--- config.mk ---
export PLATFORM = asap7
export DESIGN_NAME = serial_add_ctrl
export DESIGN_NICKNAME = d
export VERILOG_FILES = /design/src/rtl/serial_add_pkg.sv /design/src/rtl/serial_add_fa_cell.sv /design/src/rtl/serial_add_ctrl.sv
export SDC_FILE = /design/constraint.sdc
export NUM_CORES = 1
export LEC_CHECK = 0
export BUFFER_PORTS_ARGS = -buffer_cell BUFx2_ASAP7_75t_R
export CORE_ASPECT_RATIO = 1.75
export CORE_MARGIN = 1
export CORE_UTILIZATION = 45
export CORNER = BC
export DETAILED_ROUTE_END_ITERATION = 8
export PLACE_DENSITY = 0.74
export SYNTH_ARGS = -nofsm -noshare
export SYNTH_HDL_FRONTEND = slang
export SYNTH_SLANG_ARGS = --single-unit
--- constraint.sdc ---
# times in ps, capacitances in fF
create_clock -name clk -period 180 [get_ports clk]
set_input_delay 45 -clock clk [delete_from_list [all_inputs] [get_ports clk]]
set_output_delay 45 -clock clk [all_outputs]
set_load 2 [all_outputs]
--- src/rtl/serial_add_pkg.sv ---
// serial_add_pkg: shared FSM state type and default width
// for the bit-serial adder controller.
package serial_add_pkg;

   localparam int SERIAL_ADD_WIDTH_DEFAULT = 8;

   typedef enum logic [1:0] {
      IDLE = 2'd0,
      RUN  = 2'd1,
      DONE = 2'd2
   } state_t;

endpackage

--- src/rtl/serial_add_fa_cell.sv ---
// serial_add_fa_cell: single-bit full adder, purely combinational.
// Ports: x, y, ci in; s (sum bit), co (carry out) out.
module serial_add_fa_cell (
   input  logic x,
   input  logic y,
   input  logic ci,
   output logic s,
   output logic co
);

   assign s  = x ^ y ^ ci;
   assign co = (x & y) | (ci & (x ^ y));

endmodule

--- src/rtl/serial_add_ctrl.sv ---
// serial_add_ctrl: bit-serial A+B+cin, LSB first, one cell per clock.
// Ports: clk, rst (sync, high), start, a, b, cin in; busy, done, sum,
// cout out; ovf out only when SERIAL_ADD_OVF_EN is defined.
module serial_add_ctrl
   import serial_add_pkg::*;
#(
   parameter int WIDTH = SERIAL_ADD_WIDTH_DEFAULT
) (
   input  logic             clk,
   input  logic             rst,
   input  logic             start,
   input  logic [WIDTH-1:0] a,
   input  logic [WIDTH-1:0] b,
   input  logic             cin,
   output logic             busy,
   output logic             done,
   output logic [WIDTH-1:0] sum,
   output logic             cout
`ifdef SERIAL_ADD_OVF_EN
   ,
   output logic             ovf
`endif
);

   localparam int CW = (WIDTH > 1) ? $clog2(WIDTH) : 1;
   localparam logic [CW-1:0] LAST = CW'(WIDTH - 1);

   state_t           state;
   logic [WIDTH-1:0] opa;
   logic [WIDTH-1:0] opb;
   logic [WIDTH-1:0] res;
   logic             carry;
   logic [CW-1:0]    cnt;
   logic             cs;
   logic             cc;

   serial_add_fa_cell u_cell (
      .x  (opa[0]),
      .y  (opb[0]),
      .ci (carry),
      .s  (cs),
      .co (cc)
   );

   always_ff @(posedge clk) begin
      if (rst) begin
         state <= IDLE;
         opa   <= '0;
         opb   <= '0;
         res   <= '0;
         carry <= 1'b0;
         cnt   <= '0;
         busy  <= 1'b0;
         done  <= 1'b0;
         sum   <= '0;
         cout  <= 1'b0;
`ifdef SERIAL_ADD_OVF_EN
         ovf   <= 1'b0;
`endif
      end else begin
         done <= 1'b0;
         unique case (state)
            IDLE: begin
               if (start) begin
                  opa   <= a;
                  opb   <= b;
                  carry <= cin;
                  cnt   <= '0;
                  busy  <= 1'b1;
                  state <= RUN;
               end
            end
            RUN: begin
               opa   <= opa >> 1;
               opb   <= opb >> 1;
               res   <= {cs, res[WIDTH-1:1]};
               carry <= cc;
               if (cnt == LAST) begin
                  sum   <= {cs, res[WIDTH-1:1]};
                  cout  <= cc;
`ifdef SERIAL_ADD_OVF_EN
                  // carry reg holds the carry into the MSB here
                  ovf   <= carry ^ cc;
`endif
                  busy  <= 1'b0;
                  done  <= 1'b1;
                  state <= DONE;
               end else begin
                  cnt <= cnt + 1'b1;
               end
            end
            DONE: begin
               state <= IDLE;
            end
            default: begin
               state <= IDLE;
            end
         endcase
      end
   end

endmodule

==> flow_metrics.env <==
export IMPL_dpl_cell_area_um2=30.2
export IMPL_cp_cell_sequence="NAND2x2 -> BUFx3 -> OA211x2 -> AOI211x1"
export IMPL_die_h_um=12.1
export IMPL_routed_wl_um=392
export IMPL_post_route_util_pct=54.2
export IMPL_seq_power_share_pct=53.6
export IMPL_critPathRequiredTime_ps=207
export IMPL_grt_use_total_pct=5.58
export IMPL_yosysSeqAreaShare_pct=44.2
export IMPL_cp_top_family="flip-flops"
export IMPL_grt_max_degree=24
export IMPL_clkLatencyLatePin_ps=40
export IMPL_grt_pass1_vias=1621
export IMPL_vias=1624
export IMPL_wl_per_cell_um=1.36
export IMPL_internal_power_uw=506
export IMPL_io_pins=31
export IMPL_power_frac_comb_pct=16.0
export IMPL_hold_buffers=0
export IMPL_syn_to_final_growth_pct=17.5
export IMPL_ir_worst_vdd_mv=8.58
export IMPL_slowest_stage="DFFHQNx1"
export IMPL_drc=0
export IMPL_nFillCells=316
export IMPL_start_kind="register"
export IMPL_max_stage_delay_ps=62
export IMPL_period_needed_ps=161
export IMPL_dieArea_um2=94.4
export IMPL_finalSetupTns_ps=0
export IMPL_power_leakage_nw=17.2
export IMPL_cts_resized=0
export IMPL_fmax_mhz=6210
export IMPL_root_buffer="BUFx2"
export IMPL_viasPerCell=5.64
export IMPL_crit_type="register to register"
export IMPL_cts_buffers=5
export IMPL_hold_path_class="input port to register"
export IMPL_synth_nets=203
export IMPL_gp_congestion=0.496
export IMPL_ys_types=24
export IMPL_cts_max_level=2
export IMPL_first_iter_violations=46
export IMPL_p_sw_uw=194
export IMPL_portBuffers=30
export IMPL_ys_ff_latch=40
export IMPL_nNetsFinal=234
export IMPL_grt_setup_unrepaired="no"
export IMPL_numClockSinks=40
export IMPL_ant_nets=0
export IMPL_clock_skew_ps=3.57
export IMPL_core_area_um2=57.2
export IMPL_pwr_share_clk_pct=30.4
export IMPL_syn_area_um2=26.4
export IMPL_cp_arrival_ps=188
export IMPL_power_share_switching_pct=27.7
export IMPL_die_width_um=7.79
export IMPL_cts_tree="built"
export IMPL_drive_above_1_share_pct=43.0
export IMPL_clk_pin_slew_ps=29
export IMPL_hold_path_cell_count=3
export IMPL_finalHoldViolations=0
export IMPL_start_util_pct=46.1
export IMPL_outcome="completed"
export IMPL_final_max_slew_viol_count=0
export IMPL_slew_headroom_pct=70.5
export IMPL_postCtsSetupBuffers=0
export IMPL_cp_depth=4
export IMPL_cp_end_kind="register"
export IMPL_first_pass_iters=2
export IMPL_grt_pass1_wl_um=673
export IMPL_synthCells=182
export IMPL_insertedDiodeCount=0
export IMPL_finalSetupViolCount=0
export IMPL_period_share_pct=89.4
export IMPL_cp_num_buf_inv=1
export IMPL_grt_overflow=0
export IMPL_multiInputGateArea_um2=12.4
export IMPL_worstMarginPinSlew_ps=94.5
export IMPL_hpwl_um=293
export IMPL_syn_area_per_cell_um2=0.145
export IMPL_yosys_warnings=1
export IMPL_rr_worst_depth=4
export IMPL_path_max_fanout=22
export IMPL_fp_row_count=37
export IMPL_seq_area_um2=11.7
export IMPL_clk_path_buf_depth=2
export IMPL_powerDensity_nw_per_um2=22600
export IMPL_cap_violations=0
export IMPL_finalInstanceArea_um2=31.0
==> layout by cell type, fill, tap and decap left out, types with 2 or more instances in the layout <==
master    synthesis  final
AND2x2            5      5
AO22x1            2      2
AOI211x1          2      2
AOI21x1           2      2
AOI221x1         14     14
BUFx2             7     35
BUFx3             4      8
DFFHQNx1         40     40
INVx1            22     22
NAND2x1          32     32
OA211x2          20     20
OA21x2           17     17
OAI21x1           2      2
OR3x1             2      2
==> cell type report <==
type / count / area share (%)
Multi-Input combinational cell: 105 / 40.1
Sequential cell: 40 / 37.6
Timing Repair Buffer: 38 / 9.32
Tap cell: 74 / 6.96
Inverter: 23 / 3.29
Clock buffer: 7 / 2.31
Clock inverter: 1 / 0.376
==> synth_stat cells <==
master / count / area, um^2
NOR3x2: 1 / 0.292
NOR2x1: 1 / 0.0875
NAND2x2: 1 / 0.146
AOI221x1: 14 / 2.86
BUFx6f: 2 / 0.292
NAND2x1: 32 / 2.80
AND2x2: 5 / 0.437
AOI21x1: 2 / 0.233
FAx1: 1 / 0.204
BUFx4f: 1 / 0.117
AO22x1: 2 / 0.262
AND3x2: 1 / 0.102
AOI211x1: 2 / 0.350
AND3x1: 1 / 0.0875
AO21x1: 1 / 0.0875
DFFHQNx1: 40 / 11.7
BUFx2: 7 / 0.510
OR3x1: 2 / 0.175
OAI21x1: 2 / 0.233
BUFx3: 4 / 0.350
INVx2: 1 / 0.0583
OA21x2: 17 / 1.74
OA211x2: 20 / 2.33
INVx1: 22 / 0.962
==> registers in the layout (all words and copies together), names as in the netlist <==
signal,cells
opb,8
opa,8
carry,1
busy,1
sum,8
res,7
cout,1
done,1
cnt,3
state,2
==> final timing paths <==
path	slack, ps	startpoint	endpoint
max	19	state[1]	opa[6]
min	22	b[1]	opb[1]
max reg2reg	19	state[1]	opa[6]
min reg2reg	41	opa[6]	opa[6]
==> metrics by stage <==
step | setup slack [ps] | std cells | power, mW | hold slack, ps
2_1_floorplan | 31.9 | 182 | 0.482 | 38.7
3_3_place_gp | 23.8 | 280 | 0.500 | 40.3
3_5_place_dp | 22.2 | 280 | 0.500 | 40.4
4_1_cts | 18.3 | 288 | 0.703 | 21.6
5_1_grt | 12.2 | 288 | 0.721 | 19.8
6_report | 19.0 | 288 | 0.700 | 22.0
==> power by group through the flow <==
stage	clock, mW	sequential [mW]	combinational, mW
finish	0.213	0.375	0.112
global route	0.227	0.377	0.118
CTS	0.215	0.375	0.113
detailed placement	0	0.388	0.113
global placement	0	0.388	0.112
floorplan	0	0.386	0.0964
==> layer usage <==
| layer | wire length, um | track usage, % |
|---|---|---|
| M6 | 0 | 0 |
| M2 | 135 | 10.7 |
| M7 | 0 | 0 |
| M5 | 17 | 2.57 |
| M3 | 210 | 11.5 |
| M4 | 29 | 2.47 |
==> tightest hold or removal path: cells and delay by family <==
kind | cells | cell delay (ps)
AOI/OAI and AO/OA | 1 | 11
buffers and inverters | 1 | 11
and+or+nand+nor | 1 | 8
==> cells by family after synthesis <==
| family | synth area share (%) |
|---|---|
| and+or+nand+nor | 15.6 |
| adders and majority gates | 0.774 |
| buffers and inverters | 8.68 |
| AOI/OAI and AO/OA | 30.7 |
| DFF | 44.2 |
Power figures use the tool's default switching activity.
